==> config.mk <==
export PLATFORM = ihp-sg13g2
export DESIGN_NAME = soc_io_regs
export DESIGN_NICKNAME = d
export VERILOG_FILES = /design/src/rtl/soc_pkg.sv /design/src/rtl/io_timer.sv /design/src/rtl/soc_io_regs.sv
export SDC_FILE = /design/constraint.sdc
export NUM_CORES = 1
export LEC_CHECK = 0
export BUFFER_PORTS_ARGS = -buffer_cell sg13g2_buf_2
export CAP_MARGIN = 20
export CORE_MARGIN = 22
export CORE_UTILIZATION = 59
export CTS_BUF_LIST = sg13g2_buf_4
export DETAILED_ROUTE_END_ITERATION = 7
export PLACE_DENSITY = 0.91
export SETUP_SLACK_MARGIN = 0.1
export SYNTH_ARGS = -nofsm -noshare
export SYNTH_HDL_FRONTEND = slang
export SYNTH_HIERARCHICAL = 1
export SYNTH_SLANG_ARGS = --single-unit
==> constraint.sdc <==
create_clock -name clk -period 3.45 [get_ports clk]
set_input_delay 0.345 -clock clk [delete_from_list [all_inputs] [get_ports clk]]
set_output_delay 0.345 -clock clk [all_outputs]
set_load 0.01 [all_outputs]
==> src/rtl/soc_pkg.sv <==
`default_nettype none
// ============================================================================
// Module   : soc_pkg
// Purpose  : Register offsets, handshake state encoding and EVENTS bit layout
//            shared by the SoC I/O register block and its timer.
// Revision : 1.0
// ============================================================================
package soc_pkg;

    // Word offsets, i.e. mem_addr[5:2]
    localparam logic [3:0] c_reg_leds1     = 4'h0;
    localparam logic [3:0] c_reg_leds2     = 4'h1;
    localparam logic [3:0] c_reg_leds3     = 4'h2;
    localparam logic [3:0] c_reg_leds4     = 4'h3;
    localparam logic [3:0] c_reg_key_state = 4'h4;
    localparam logic [3:0] c_reg_events    = 4'h5;
    localparam logic [3:0] c_reg_timer     = 4'h6;
    localparam logic [3:0] c_reg_timer_cmp = 4'h7;
    localparam logic [3:0] c_reg_irq_en    = 4'h8;

    localparam int          c_ev_width      = 5;
    localparam int          c_ev_key_lsb    = 0;
    localparam int          c_ev_match      = 4;
    localparam logic [31:0] c_timer_cmp_rst = 32'hFFFF_FFFF;

    typedef enum logic [1:0] {
        S_IDLE = 2'd0,
        S_RESP = 2'd1,
        S_HOLD = 2'd2
    } io_fsm_t;

endpackage
`default_nettype wire

==> src/rtl/io_timer.sv <==
`default_nettype none
// ============================================================================
// Module   : io_timer
// Purpose  : Free-running 32-bit TIMER with TIMER_CMP and a compare-match pulse.
// Revision : 1.0
// ============================================================================
module io_timer
    import soc_pkg::*;
(
    input  logic        clk,
    input  logic        rst,
    input  logic        i_wr_timer,
    input  logic        i_wr_cmp,
    input  logic [31:0] i_wdata,
    output logic [31:0] o_timer,
    output logic [31:0] o_cmp,
    output logic        o_match
);

    logic [31:0] r_timer;
    logic [31:0] r_cmp;
    logic [31:0] w_timer_nxt;
    logic [31:0] w_cmp_nxt;

    assign w_timer_nxt = i_wr_timer ? i_wdata : r_timer + 32'd1;
    assign w_cmp_nxt   = i_wr_cmp   ? i_wdata : r_cmp;

    // Compare on next-state values so the flag is already set in the cycle
    // where TIMER equals TIMER_CMP.
    assign o_match = (w_timer_nxt == w_cmp_nxt);

    always_ff @(posedge clk or posedge rst) begin
        if (rst) begin
            r_timer <= '0;
            r_cmp   <= c_timer_cmp_rst;
        end else begin
            r_timer <= w_timer_nxt;
            r_cmp   <= w_cmp_nxt;
        end
    end

    assign o_timer = r_timer;
    assign o_cmp   = r_cmp;

endmodule
`default_nettype wire

==> src/rtl/soc_io_regs.sv <==
`default_nettype none
// ============================================================================
// Module   : soc_io_regs
// Purpose  : Memory-mapped LED, key-event, timer and interrupt registers.
// Revision : 1.0
// ============================================================================
module soc_io_regs
    import soc_pkg::*;
#(
    parameter int N_KEYS = 4
) (
    input  logic              clk,
    input  logic              rst,
    input  logic              io_sel,
    input  logic [31:0]       mem_addr,
    input  logic [31:0]       mem_wdata,
    input  logic              mem_wstrobe,
    output logic [31:0]       mem_rdata,
    output logic              mem_done,
    input  logic [N_KEYS-1:0] key_press,
    input  logic [N_KEYS-1:0] key_state,
    output logic [7:0]        leds1,
    output logic [7:0]        leds2,
    output logic [7:0]        leds3,
    output logic [7:0]        leds4,
    output logic              irq
);

    io_fsm_t               r_state;
    logic [3:0]            r_addr;
    logic [31:0]           r_wdata;
    logic                  r_wr;
    logic                  r_done;
    logic [31:0]           r_rdata;
    logic [7:0]            r_leds1, r_leds2, r_leds3, r_leds4;
    logic [c_ev_width-1:0] r_events;
    logic [c_ev_width-1:0] r_irq_en;
    logic                  r_irq;

    logic                  w_wr_en;
    logic [31:0]           w_rd_data;
    logic [c_ev_width-1:0] w_ev_set;
    logic [c_ev_width-1:0] w_ev_clr;
    logic [31:0]           w_timer;
    logic [31:0]           w_cmp;
    logic                  w_match;
    logic                  w_unused_addr;

    assign w_unused_addr = ^{mem_addr[31:6], mem_addr[1:0]};
    assign w_wr_en       = (r_state == S_RESP) && r_wr;

    io_timer u_timer (
        .clk        (clk),
        .rst        (rst),
        .i_wr_timer (w_wr_en && (r_addr == c_reg_timer)),
        .i_wr_cmp   (w_wr_en && (r_addr == c_reg_timer_cmp)),
        .i_wdata    (r_wdata),
        .o_timer    (w_timer),
        .o_cmp      (w_cmp),
        .o_match    (w_match)
    );

    always_comb begin
        w_rd_data = '0;
        case (mem_addr[5:2])
            c_reg_leds1:     w_rd_data = {24'h0, r_leds1};
            c_reg_leds2:     w_rd_data = {24'h0, r_leds2};
            c_reg_leds3:     w_rd_data = {24'h0, r_leds3};
            c_reg_leds4:     w_rd_data = {24'h0, r_leds4};
            c_reg_key_state: w_rd_data = 32'(key_state);
            c_reg_events:    w_rd_data = 32'(r_events);
            c_reg_timer:     w_rd_data = w_timer;
            c_reg_timer_cmp: w_rd_data = w_cmp;
            c_reg_irq_en:    w_rd_data = 32'(r_irq_en);
            default:         w_rd_data = '0;
        endcase
    end

    always_comb begin
        w_ev_set                 = '0;
        w_ev_set[c_ev_key_lsb+:4] = 4'(key_press);
        w_ev_set[c_ev_match]     = w_match;
        w_ev_clr                 = (w_wr_en && (r_addr == c_reg_events))
                                   ? r_wdata[c_ev_width-1:0] : '0;
    end

    // One access per io_sel assertion: HOLD absorbs the remainder of the strobe.
    always_ff @(posedge clk or posedge rst) begin
        if (rst) begin
            r_state <= S_IDLE;
            r_addr  <= '0;
            r_wdata <= '0;
            r_wr    <= 1'b0;
            r_done  <= 1'b0;
            r_rdata <= '0;
        end else begin
            case (r_state)
                S_IDLE: begin
                    r_done  <= 1'b0;
                    r_rdata <= '0;
                    if (io_sel) begin
                        r_state <= S_RESP;
                        r_addr  <= mem_addr[5:2];
                        r_wdata <= mem_wdata;
                        r_wr    <= mem_wstrobe;
                        r_done  <= 1'b1;
                        r_rdata <= mem_wstrobe ? 32'h0 : w_rd_data;
                    end
                end
                S_RESP: begin
                    r_state <= S_HOLD;
                    r_done  <= 1'b0;
                    r_rdata <= '0;
                end
                S_HOLD: begin
                    if (!io_sel) r_state <= S_IDLE;
                end
                default: begin
                    r_state <= S_IDLE;
                    r_done  <= 1'b0;
                    r_rdata <= '0;
                end
            endcase
        end
    end

    always_ff @(posedge clk or posedge rst) begin
        if (rst) begin
            r_leds1  <= '0;
            r_leds2  <= '0;
            r_leds3  <= '0;
            r_leds4  <= '0;
            r_irq_en <= '0;
            r_events <= '0;
            r_irq    <= 1'b0;
        end else begin
            if (w_wr_en) begin
                case (r_addr)
                    c_reg_leds1:  r_leds1  <= r_wdata[7:0];
                    c_reg_leds2:  r_leds2  <= r_wdata[7:0];
                    c_reg_leds3:  r_leds3  <= r_wdata[7:0];
                    c_reg_leds4:  r_leds4  <= r_wdata[7:0];
                    c_reg_irq_en: r_irq_en <= r_wdata[c_ev_width-1:0];
                    default: ;
                endcase
            end
            // Set after clear so a simultaneous set wins.
            r_events <= (r_events & ~w_ev_clr) | w_ev_set;
            r_irq    <= |(r_events & r_irq_en);
        end
    end

    assign mem_done  = r_done;
    assign mem_rdata = r_rdata;
    assign leds1     = r_leds1;
    assign leds2     = r_leds2;
    assign leds3     = r_leds3;
    assign leds4     = r_leds4;
    assign irq       = r_irq;

endmodule
`default_nettype wire

---- Word-level counts from Yosys, hierarchy flattened ----
Index checks and enable logic that the tools add are counted.
cells by class
  bitwise gates (word level) .............. 4
  muxes and demuxes ....................... 12
  $add $sub $neg .......................... 1
  reduce and logical (&&, ||, !) cells .... 15
  eq/ne operators ......................... 20
operator list
  kind                                                  count
  one-hot mux 32 bit (9 select lines)                   1
  2-to-1 mux 32 bit                                     4
  one-hot mux 32 bit (2 select lines)                   1
  adder 32 x 1 -> 32 bit (second input constant)        1
  equality test 32 bit                                  1
  equality test 4 x 3 -> 1 bit (second input constant)  7
  equality test 4 x 2 -> 1 bit (second input constant)  4
  AND reduction 2 bit                                   7
  AND 5 bit                                             2
  equality test 4 x 1 -> 1 bit (second input constant)  2
  equality test 4 bit (second input constant)           2
  logical NOT 4 bit                                     2
  one-hot mux 2 bit (3 select lines)                    1
  2-to-1 mux 5 bit                                      1
  NOT 5 bit                                             1
  OR 5 bit                                              1
  OR reduction 5 bit                                    1
  logical AND 1 bit                                     4
  2-to-1 mux 2 bit                                      2
  inequality test 2 bit (second input constant)         2
  equality test 2 x 1 -> 1 bit (second input constant)  1
  equality test 2 bit (second input constant)           1
  logical NOT 2 bit                                     1
  one-hot mux 1 bit (2 select lines)                    1
  2-to-1 mux 1 bit                                      1
storage, ports and cells
  input port bits ......................... 76
  flip-flop bits (word level) ............. 179

---- Depth between registers and ports, before layout ----
Gate-level depths: netlist of the first run.
  depth in word-level cells ............... 7
  gate-level depth with buffers ........... 14

---- Hierarchy ----
The synthesis of the first run kept the hierarchy.
by module, submodules not included
  module       area an instance (sq um)  instances  seq. area each (sq um)  cells an instance
  soc_io_regs  9,571.3                   1          5,633.7                 440
  io_timer     8,186.4                   1          3,135.3                 558

---- Worst setup path before layout of the first run ----
Ideal clock, no wire load.
  path kind ............................... reg-to-reg
  from .................................... register r_state[0]
  to ...................................... register r_events[4]
  required time ........................... 3,333 ps
  clock period less this slack ............ 1,962 ps
  stages on the path, launching flop included .. 14
  data arrival time ....................... 1,845 ps
  setup slack ............................. 1,488 ps
  cells stage by stage .................... dfrbpq_1 -> nor2b_2 -> nand4_1 -> nor3_1 -> buf_2 -> buf_2 -> buf_2 -> buf_2 -> a21oi_1 -> xnor2_1 -> nor4_1 -> nand4_1 -> nor4_2 -> a21o_1
RTL lines
  what                                  line                                  source
  from (decl)                           soc_io_regs.sv:29                     io_fsm_t r_state;
  from (signal assigned)                soc_io_regs.sv:90                     r_state <= S_IDLE;
  from (signal assigned)                soc_io_regs.sv:102                    r_state <= S_RESP;
  from (signal assigned)                soc_io_regs.sv:111                    r_state <= S_HOLD;
  equality test 2 x 1 -> 1 bit *        soc_io_regs.sv:50                     assign w_wr_en = (r_state == S_RESP) && r_wr;
  logical AND 1 bit *                   soc_io_regs.sv:50
  logical AND 1 bit (on tied branches)  soc_io_regs.sv:55, soc_io_regs.sv:56
  2-to-1 mux 32 bit (on tied branches)  io_timer.sv:25, io_timer.sv:26
  equality test 32 bit *                io_timer.sv:30                        assign o_match = (w_timer_nxt == w_cmp_nxt);
  via w_match                           soc_io_regs.sv:46                     logic w_match;
  OR 5 bit *                            soc_io_regs.sv:148                    r_events <= (r_events & ~w_ev_clr) | w_ev_set;
  to (signal assigned)                  soc_io_regs.sv:148
  to (decl)                             soc_io_regs.sv:36                     logic [c_ev_width-1:0] r_events;
Mark *: on every way through the listed nets, which the timed path passes. The rest lies on a longest branch.
A chain may end at the register's enable or synchronous reset.

---- Final worst setup path of the first run ----
Ends and elaborated chain as after synthesis.

==> impl_metrics.csv, run 1 <==
group,metric,value,unit
status,status,"finished, violations left",
status,violations,"fanout limit",
cells_and_area,final_cell_mix,"dfrbpq_1 (179), buf_2 (115), buf_1 (101)",
grt,grt_overflow,0,
routing,vias_per_cell,6.944,
die,die_area,47300,µm²
placement,dp_cells,1138,
cells_and_area,instances_no_fill,1200,
pwr,p_per_area,353.7,nW/µm²
clock_network,h-tree-depth,5,
sta,setup_viol_count_final,0,
sta,tightest_slew,0.4605,ns
worst_setup_path,crit_type,"register to register",
clock_network,insertion_delay,0.40,ns
sta,finalHoldViolCount,0,
pwr,switchingPower,1.804,mW
grt,grt_max_degree,17,
worst_setup_path,crit_fanout,8,
grt,grt_pass1_wl,57280,µm
clock_network,post-cts-setup-buffers,0,
pwr,cellLeakagePower,753.8,nW
worst_setup_path,crit_chain,"nor2b_2 > nand4_1 > nor3_1 > buf_2 > buf_1 > buf_1 > nor2_1 > a21oi_1 > xnor2_1 > nor4_1 > nand4_1 > nor4_2 > a21o_1",
pwr,swShare,0.2633,
die,start_util,0.6025,
worst_setup_path,cp_slowest_cell,"nor3_1",
sta,finalSetupTns,0,ns
worst_setup_path,crit_path_start_kind,"register",
grt,antenna_found_initial,0,
logic_synthesis,netlist_instances,998,
grt,grt_pass1_vias,8134,
clock_network,clk_pin_slew,0.05,ns
cells_and_area,nFillCells,1352,
pwr,p_int,5.047,mW
cells_and_area,area_growth,9.072,%
worst_setup_path,ff2ff_path_depth,13,
pwr,ir_worst_vdd,3.962,mV
placement,gp_congestion,0.5454,
routing,drcViolationCount,0,
clock_network,post_cts_resized,0,
cells_and_area,final_net_count,1265,
cells_and_area,layout_commonest_cell,"dfrbpq_1",
logic_synthesis,yosys.area.top_type_share,0.4938,
die,row_count,45,
routing,first_iter_violations,644,
worst_setup_path,crit_buf_inv,3,
pwr,power_frac_seq,0.607,
placement,dp_hpwl,28860,µm
placement,port_buffers,113,
cells_and_area,layout-drive-gt1-share,0.1717,
logic_synthesis,netlist_area,17760,µm²
worst_setup_path,path_depth,13,
sta,rsz0062_at_grt,"no",
logic_synthesis,synthTopCellsByArea,"dfrbpq_1 (49%), mux2_1 (6.8%), o21ai_1 (4.7%), nand2_1 (3.7%), a22oi_1 (2.7%)",
worst_setup_path,required,3.73,ns
clock_network,cts-hold-fix-buffers,0,
sta,maxSlewViolCount,0,
sta,min_period,2.750,ns
die,io_pins,142,
clock_network,cts_root_buf,"buf_4",
die,n_tap_cell,0,
clock_network,cts_sinks,179,
min_path,hold_class,"input port to register",
worst_setup_path,slowest_delay,0.43,ns
pwr,pwr-share-clk,0.153,
sta,finalClockSkew,0.01390,ns
sta,period_share,0.7972,
worst_setup_path,crit_arrival,3.03,ns
pwr,comb_power_share,0.240,
die,die_w,217.5,µm
routing,num_vias,8333,
sta,fmax,0.3636,GHz
die,core,29470,µm²
sta,holdWs,0.1154,ns
logic_synthesis,seq_area_frac_synth,0.4938,
sta,relSlewSlack,0.8163,
pwr,p_total,6.852,mW
routing,wl_per_cell,31.04,µm
min_path,hold_depth,2,
worst_setup_path,cp-end-kind,"register",
logic_synthesis,avgSynthCellArea,17.79,µm²
clock_network,numCtsBuffers,49,
logic_synthesis,ys_ff_latch,179,
clock_network,clk_path_buf_depth,3,
routing,first_pass_iters,7,
sta,fanout_violations,1,
flow_run,drv_cap,0,
routing,wl,37240,µm
logic_synthesis,ys_warn_count,4,
routing,ant_nets,0,
worst_setup_path,critPathTopFamily,"simple AND/OR/NAND/NOR gates",
cells_and_area,diodes,0,
logic_synthesis,yosysTopAreaCell,"dfrbpq_1",
logic_synthesis,ys_types,39,
die,die_h,217.5,µm
grt,track_usage,0.1033,
clock_network,tritoncts,"built",
logic_synthesis,syn-num-nets,1074,
[through the flow]
stage,util,worst slack [ns],instance area (µm²)
detailed placement,0.6307,0.7351,18590
CTS,0.6572,0.7198,19370
global route,0.6572,0.4928,19370
floorplan,-,0.9251,17760
finish,0.6572,0.6995,19370
global placement,0.6307,0.8575,18590
[power groups by stage]
stage | combinational (mW) | clock (mW) | sequential [mW]
detailed placement | 1.62 | 0 | 4.19
finish | 1.65 | 1.05 | 4.16
global route | 1.79 | 1.13 | 4.23
CTS | 1.64 | 1.04 | 4.16
floorplan | 1.26 | 0 | 4.05
global placement | 1.56 | 0 | 4.16
[sequential cells by signal, indices dropped and copies added (netlist names), 2 cells and up]
| signal | cells |
|---|---|
| leds1 | 8 |
| leds2 | 8 |
| leds3 | 8 |
| leds4 | 8 |
| mem_rdata | 32 |
| r_addr | 4 |
| r_events | 5 |
| r_irq_en | 5 |
| r_state | 2 |
| r_wdata | 32 |
| u_timer/o_cmp | 32 |
| u_timer/o_timer | 32 |
[final cells by class]
type                       instances  area, µm²  share of cell area
inverter                          61      335.7             0.01733
timing repair buffer             216       1776             0.09170
clock buffer                      49      711.2             0.03672
sequential                       179       8769              0.4527
multi-input combinational        682       7708              0.3979
clock inverter                    13      70.76            0.003653
[cell usage after synthesis, drive strengths merged]
master  count
a21o       17
a21oi      33
a221oi     12
a22oi      45
and2       11
and3       15
and4        8
buf        76
dfrbpq    179
inv        61
mux2       91
mux4        1
nand2      91
nand2b     17
nand3      31
nand3b      8
nand4      25
nor2       44
nor2b      21
nor3       29
nor4       20
o21ai      92
or2         5
or3         6
or4         6
xnor2      31
xor2       23
[routing by layer]
layer,vias to the layer above,GRT usage,wire (µm)
Metal4,15,0.005597,2685
Metal5,-,0,29
Metal2,3836,0.2619,18560
Metal3,448,0.1581,15970
Metal1,4034,-,-
[cells by family after synthesis]
| family | Yosys count | synth area share |
|---|---|---|
| compound gates | 199 | 0.1133 |
| mux | 92 | 0.09758 |
| buf+inv | 137 | 0.07224 |
| flops | 179 | 0.4938 |
| simple gates | 337 | 0.1789 |
| xor+xnor | 54 | 0.04414 |
[worst paths after layout]
| check | slack (ns) | start | endpoint |
|---|---|---|---|
| max in group asynchronous | 2.18 | rst | leds2[3] |
| worst min-delay path | 0.12 | key_press[3] | r_events[3] |
| worst max-delay path | 0.70 | r_state[0] | r_events[4] |
| min in group asynchronous | 0.28 | rst | u_timer/o_timer[25] |
| worst max register to register | 0.70 | r_state[0] | r_events[4] |
| worst min register to register | 0.29 | mem_rdata[12] | mem_rdata[12] |
No activity file was read; power rests on OpenSTA's default activity.
==> inputs of run 2 (changes only) <==
--- a/config.mk
+++ b/config.mk
@@ -5,13 +5,14 @@
 export SDC_FILE = /design/constraint.sdc
 export NUM_CORES = 1
 export LEC_CHECK = 0
+export ABC_AREA = 1
 export BUFFER_PORTS_ARGS = -buffer_cell sg13g2_buf_2
 export CAP_MARGIN = 20
 export CORE_MARGIN = 22
-export CORE_UTILIZATION = 59
+export CORE_UTILIZATION = 53
 export CTS_BUF_LIST = sg13g2_buf_4
 export DETAILED_ROUTE_END_ITERATION = 7
-export PLACE_DENSITY = 0.91
+export PLACE_DENSITY = 0.88
 export SETUP_SLACK_MARGIN = 0.1
 export SYNTH_ARGS = -nofsm -noshare
 export SYNTH_HDL_FRONTEND = slang
==> constraint.sdc (replaced) <==
create_clock -name clk -period 2.5 [get_ports clk]
set_input_delay 0.25 -clock clk [delete_from_list [all_inputs] [get_ports clk]]
set_output_delay 0.25 -clock clk [all_outputs]
set_load 0.01 [all_outputs]
==> run 2 against run 1 <==
Against the previous run:
- the run ends with fanout limit, setup timing unresolved
- sequential power is 37% higher
- global-route usage decreased by 1.0 points
- clock power rose by 36%
- total power grew 35%
- via count down 7.0%
- non-clock buffer count grew 70
- sequential share of layout area grew 1.4 points
- clock skew is essentially flat
- combinational power grew 29%
- fmax shrank 6.5%
- wire length fell by 8.9%
- largest cell class unchanged
==> impl_metrics.csv, run 2 <==
group,metric,value,unit
status,status,"finished, violations left",
status,violations,"fanout limit, setup timing",
placement,gp_congestion,0.5246,
routing,ant_nets,0,
grt,grt_overflow,0,
sta,finalClockSkew,0.01431,ns
clock_network,insertion_delay,0.40,ns
cells_and_area,layout-drive-gt1-share,0.1741,
logic_synthesis,netlist_instances,988,
logic_synthesis,seq_area_frac_synth,0.5463,
sta,setup_viol_count_final,1,
placement,pre_cts_ws,-0.3899,ns
die,io_pins,142,
grt,track_usage,0.09300,
worst_setup_path,crit_type,"register to register",
die,start_util,0.5432,
sta,setup_ws,-0.4405,ns
die,die_h,218.0,µm
logic_synthesis,synthTopCellsByArea,"dfrbpq_1 (55%), nand2_1 (10%), o21ai_1 (5.8%), nand3_1 (4.7%), inv_1 (3.6%)",
worst_setup_path,crit_path_start_kind,"register",
logic_synthesis,ys_warn_count,4,
sta,period_share,1.176,
logic_synthesis,synth_flop_cell,"dfrbpq_1",
die,row_count,45,
sta,tightest_slew,0.3190,ns
pwr,cellLeakagePower,790.6,nW
routing,wl,33920,µm
worst_setup_path,slowest_delay,0.20,ns
logic_synthesis,ys_types,28,
worst_setup_path,crit_fanout,7,
worst_setup_path,cp-end-kind,"register",
sta,fmax,0.3401,GHz
sta,fanout_violations,1,
cells_and_area,final_cell_mix,"nand2_1 (215), dfrbpq_1 (178), buf_1 (136)",
routing,wl_per_cell,26.25,µm
sta,finalSetupTns,-0.4405,ns
die,die_w,218.0,µm
logic_synthesis,ys_ff_latch,179,
logic_synthesis,syn-num-nets,1064,
clock_network,h-tree-depth,5,
routing,drcViolationCount,0,
worst_setup_path,crit_arrival,3.23,ns
clock_network,clk_path_buf_depth,3,
clock_network,cts_sinks,179,
logic_synthesis,netlist_area,16050,µm²
logic_synthesis,yosys.area.top_type_share,0.5463,
sta,min_period,2.941,ns
sta,relSlewSlack,0.8728,
placement,dpl_cell_area,17380,µm²
clock_network,numCtsBuffers,49,
grt,grt_pass1_vias,7499,
die,die_area,47540,µm²
placement,port_buffers,113,
cells_and_area,final_area,18780,µm²
logic_synthesis,synthTopCellsByCount,"nand2_1 (223), dfrbpq_1 (179), inv_1 (106)",
routing,num_vias,7749,
sta,finalHoldViolCount,0,
die,core,29560,µm²
cells_and_area,layout_commonest_cell,"nand2_1",
sta,holdWs,0.05054,ns
routing,vias_per_cell,5.998,
clock_network,cts_root_buf,"buf_4",
clock_network,tritoncts,"built",
min_path,hold_class,"input port to register",
pwr,ir_worst_vdd,12.37,mV
cells_and_area,area_growth,17.00,%
flow_run,drv_cap,0,
pwr,p_total,9.253,mW
logic_synthesis,avgSynthCellArea,16.25,µm²
worst_setup_path,cp_slowest_cell,"dfrbpq_2",
cells_and_area,instances_no_fill,1292,
die,n_tap_cell,0,
placement,dp_hpwl,26250,µm
grt,grt_pass1_wl,51490,µm
clock_network,clk_pin_slew,0.05,ns
cells_and_area,nFillCells,1449,
routing,first_iter_violations,521,
sta,rsz0062_at_grt,"yes",
sta,maxSlewViolCount,0,
grt,antenna_found_initial,0,
cells_and_area,diodes,0,
grt,grt_max_degree,17,
logic_synthesis,synth.most_common_cell,"nand2_1",
pwr,p_per_area,492.6,nW/µm²
logic_synthesis,yosysTopAreaCell,"dfrbpq_1",
cells_and_area,final_net_count,1357,
routing,first_pass_iters,4,
worst_setup_path,required,2.79,ns
placement,dp_cells,1193,
cells_and_area,post-route-util,0.6355,
worst_setup_path,path_common_cell,"nand3_1",
==> run 2: kinds of logic after synthesis <==
| logic type | share of synthesized area |
|---|---|
| xor+xnor | 0.02622 |
| mux | 0.02713 |
| buf+inv | 0.08240 |
| simple gates | 0.2196 |
| flops | 0.5463 |
| compound gates | 0.09839 |
==> run 2: repair_timing <==
action,4_1_cts,5_1_grt
hold buffers,6,21
cloned,0,0
gates resized for setup,7,19
endpoints found under the setup margin,1,4
hold endpoints to repair,6,21
pin swaps,3,18
setup buffers,3,7
==> run 2: power breakdown <==
part           total [mW]  internal, mW  switching [mW]
Sequential           5.69          5.21           0.478
Combinational        2.13         0.900            1.23
Clock                1.43         0.733           0.700
Total                9.25          6.84            2.41
==> run 2: critical path: cells and delay by family (launching register included) <==
| kind | cells | cell delay, ns |
|---|---|---|
| buffers and inverters | 3 | 0.22 |
| AO/OA/AOI/OAI | 1 | 0.08 |
| XOR/XNOR | 1 | 0.13 |
| AND/OR/NAND/NOR | 25 | 2.23 |
| flip-flops | 1 | 0.20 |
==> run 2: routing by layer <==
metal / GRT usage / vias up / wire, µm
Metal1: - / 3967 / -
Metal2: 0.2481 / 3471 / 18640
Metal3: 0.1349 / 306 / 13670
Metal4: 0.002134 / 5 / 1575
Metal5: 0 / - / 39
==> run 2: area by class of cell <==
class	instances	area (µm²)	share of cell area
sequential	179	8771	0.4670
multi-input combinational	655	6055	0.3224
timing repair buffer	286	2555	0.1360
clock buffer	49	711.2	0.03787
inverter	110	620.5	0.03304
clock inverter	13	70.76	0.003767
==> run 2: final timing paths <==
path / start / to / slack [ns] / depth (start not counted)
setup / recovery: r_state[1] / r_events[4] / -0.44 / 30
hold / removal: io_sel / r_state[1] / 0.05 / 3
setup reg to reg: r_state[1] / r_events[4] / -0.44 / 30
hold reg to reg: mem_rdata[31] / mem_rdata[31] / 0.29 / 2
max in group asynchronous: rst / r_irq_en[2] / 1.62 / 5
min in group asynchronous: rst / mem_rdata[8] / 0.11 / 2
==> inputs of run 3 (changes only) <==
--- a/config.mk
+++ b/config.mk
@@ -8,6 +8,7 @@
 export ABC_AREA = 1
 export BUFFER_PORTS_ARGS = -buffer_cell sg13g2_buf_2
 export CAP_MARGIN = 20
+export CORE_ASPECT_RATIO = 1.75
 export CORE_MARGIN = 22
 export CORE_UTILIZATION = 53
 export CTS_BUF_LIST = sg13g2_buf_4
==> run 3 against run 2 <==
Against the previous run:
- the run still ends with fanout limit, setup timing unresolved
- setup slack better by 0.11 ns
- sequential power is essentially flat
- wire length is 2.5% higher
- sequential share of layout area about the same
- die area increased by 1.3%
- combinational power hardly changed
- global-route usage increased by 0.16 points
- non-clock buffer count up 1
- critical endpoint unchanged
==> impl_metrics.csv, run 3 (same netlist as run 2, synthesis figures left out) <==
group,metric,value,unit
worst_setup_path,required,2.78,ns
min_path,hold_depth,3,
routing,vias_per_cell,6.186,
worst_setup_path,path_depth,30,
cells_and_area,seq_area,8776,µm²
die,die_w,175.6,µm
cells_and_area,diodes,0,
routing,first_pass_iters,5,
routing,wl,34770,µm
grt,grt_use_metal3,0.1180,
placement,dp_hpwl,27190,µm
worst_setup_path,crit_type,"register to register",
sta,setup_viol_count_final,2,
clock_network,h-tree-depth,5,
die,n_tap_cell,0,
cells_and_area,post-route-util,0.6321,
min_path,hold_end,"r_state[1]",
worst_setup_path,crit_arrival,3.11,ns
pwr,p_per_area,493.9,nW/µm²
clock_network,cts_root_buf,"buf_4",
min_path,min_from,"io_sel",
cells_and_area,final_area,18790,µm²
die,core,29720,µm²
routing,first_iter_violations,506,
sta,fmax,0.3535,GHz
worst_setup_path,reg2reg_to,"r_events[4]",
sta,rsz0062_at_grt,"yes",
grt,grt_pass1_vias,7230,
cells_and_area,layout-drive-gt1-share,0.1802,
grt,grt_busiest_layer,"Metal2",
clock_network,numCtsBuffers,49,
pwr,p_int,6.849,mW
pwr,p_total,9.279,mW
worst_setup_path,critPathTopFamily,"simple AND/OR/NAND/NOR gates",
pwr,pwr-share-clk,0.154,
flow_run,drv_cap,0,
placement,gp_congestion,0.5284,
grt,antenna_found_initial,0,
cells_and_area,multi_input_area,6042,µm²
sta,setup_ws,-0.3287,ns
pwr,ir_worst_vdd,6.498,mV
sta,relSlewSlack,0.8491,
placement,dp_cells,1196,
routing,drcViolationCount,0,
die,row_count,60,
cells_and_area,area_growth,17.02,%
worst_setup_path,crit_buf_inv,4,
sta,finalClockSkew,0.01326,ns
grt,grt_max_degree,17,
cells_and_area,instances_no_fill,1293,
cells_and_area,final_cell_mix,"nand2_1 (215), dfrbpq_1 (175), buf_1 (134)",
clock_network,cts_sinks,179,
clock_network,clk_pin_slew,0.05,ns
die,start_util,0.5402,
sta,min_period,2.829,ns
worst_setup_path,rr_startpoint,"r_state[1]",
clock_network,clk_path_buf_depth,3,
pwr,switchingPower,2.429,mW
worst_setup_path,crit_path_start_kind,"register",
worst_setup_path,ff2ff_setup_slack,-0.33,ns
grt,grt_pass1_wl,51170,µm
die,die_h,274.2,µm
die,io_pins,142,
routing,ant_nets,0,
pwr,swShare,0.2618,
min_path,hold_class,"input port to register",
clock_network,tritoncts,"built",
routing,wl_per_cell,26.89,µm
worst_setup_path,cp-end-kind,"register",
sta,holdWs,0.04325,ns
worst_setup_path,path_common_cell,"nand3_1",
sta,tightest_slew,0.3784,ns
placement,dpl_cell_area,17410,µm²
grt,grt_overflow,0,
status,violations,"fanout limit, setup timing",
sta,fanout_violations,1,
pwr,cellLeakagePower,807.4,nW
worst_setup_path,slowest_delay,0.20,ns
sta,finalSetupTns,-0.3705,ns
cells_and_area,final_net_count,1358,
status,status,"finished, violations left",
worst_setup_path,ff2ff_path_depth,30,
grt,use_metal2,0.2667,
sta,period_share,1.131,
grt,track_usage,0.09462,
routing,num_vias,7998,
worst_setup_path,cp_slowest_cell,"dfrbpq_2",
sta,finalHoldViolCount,0,
clock_network,insertion_delay,0.40,ns
placement,pre_cts_ws,-0.3118,ns
cells_and_area,layout_commonest_cell,"nand2_1",
pwr,power_frac_seq,0.614,
grt,grt_use_metal4,0.01228,
pwr,comb_power_share,0.231,
placement,port_buffers,113,
cells_and_area,nFillCells,1446,
die,die_area,48140,µm²
worst_setup_path,crit_fanout,6,
sta,maxSlewViolCount,0,
-- run 3: cell count changes in the layout (fill, tap and decap cells not counted), moves of 3 or more --
| cell | change |
|---|---|
| buf_2 | +4 |
| dlygate4sd3_1 | -4 |
| dfrbpq_1 | -3 |
| dfrbpq_2 | +3 |
| nor2_1 | +3 |
| nor2_2 | -3 |
-- run 3: how the worst max path moves through the flow --
stage | slack, ns | endpoint | startpoint
6_report | -0.33 | r_events[4] | r_state[1]
5_1_grt | -0.52 | r_events[4] | r_state[1]
2_1_floorplan | -0.06 | r_events[4] | u_timer/o_timer[0]
3_5_place_dp | -0.31 | r_events[4] | r_state[1]
3_3_place_gp | -0.22 | r_events[4] | r_state[1]
4_1_cts | -0.23 | r_events[4] | r_state[1]
-- run 3: power by group through the flow --
stage	Sequential [mW]	Combinational, mW	Clock [mW]
2_1_floorplan	5.63	1.29	0
3_3_place_gp	5.71	1.96	0
3_5_place_dp	5.73	2.04	0
4_1_cts	5.69	2.07	1.43
5_1_grt	5.78	2.37	1.57
6_report	5.70	2.14	1.43
-- run 3: metal layers --
layer   wire [µm]  up-vias
Metal3      12330      427
Metal5          0        -
Metal2      19130     3611
Metal1          -     3960
Metal4       3313        0
-- run 3: cell type report --
class,instances,area share
timing repair buffer,287,0.1365
clock inverter,13,0.003767
sequential,179,0.4672
inverter,110,0.03313
multi-input combinational,655,0.3216
clock buffer,49,0.03786
-- run 3: worst min-delay path: cells and delay by family --
kind | cells | cell delay, ns
simple gates | 1 | 0.04
compound gates | 1 | 0.04
buf+inv | 1 | 0.07
-- run 3: repair_timing --
item | 4_1_cts | 5_1_grt
hold buffers | 0 | 23
hold endpoints to repair | 0 | 23
resized for setup | 11 | 20
setup buffers | 3 | 9
pin swaps | 3 | 16
setup endpoints to repair | 2 | 7
gates cloned | 0 | 0
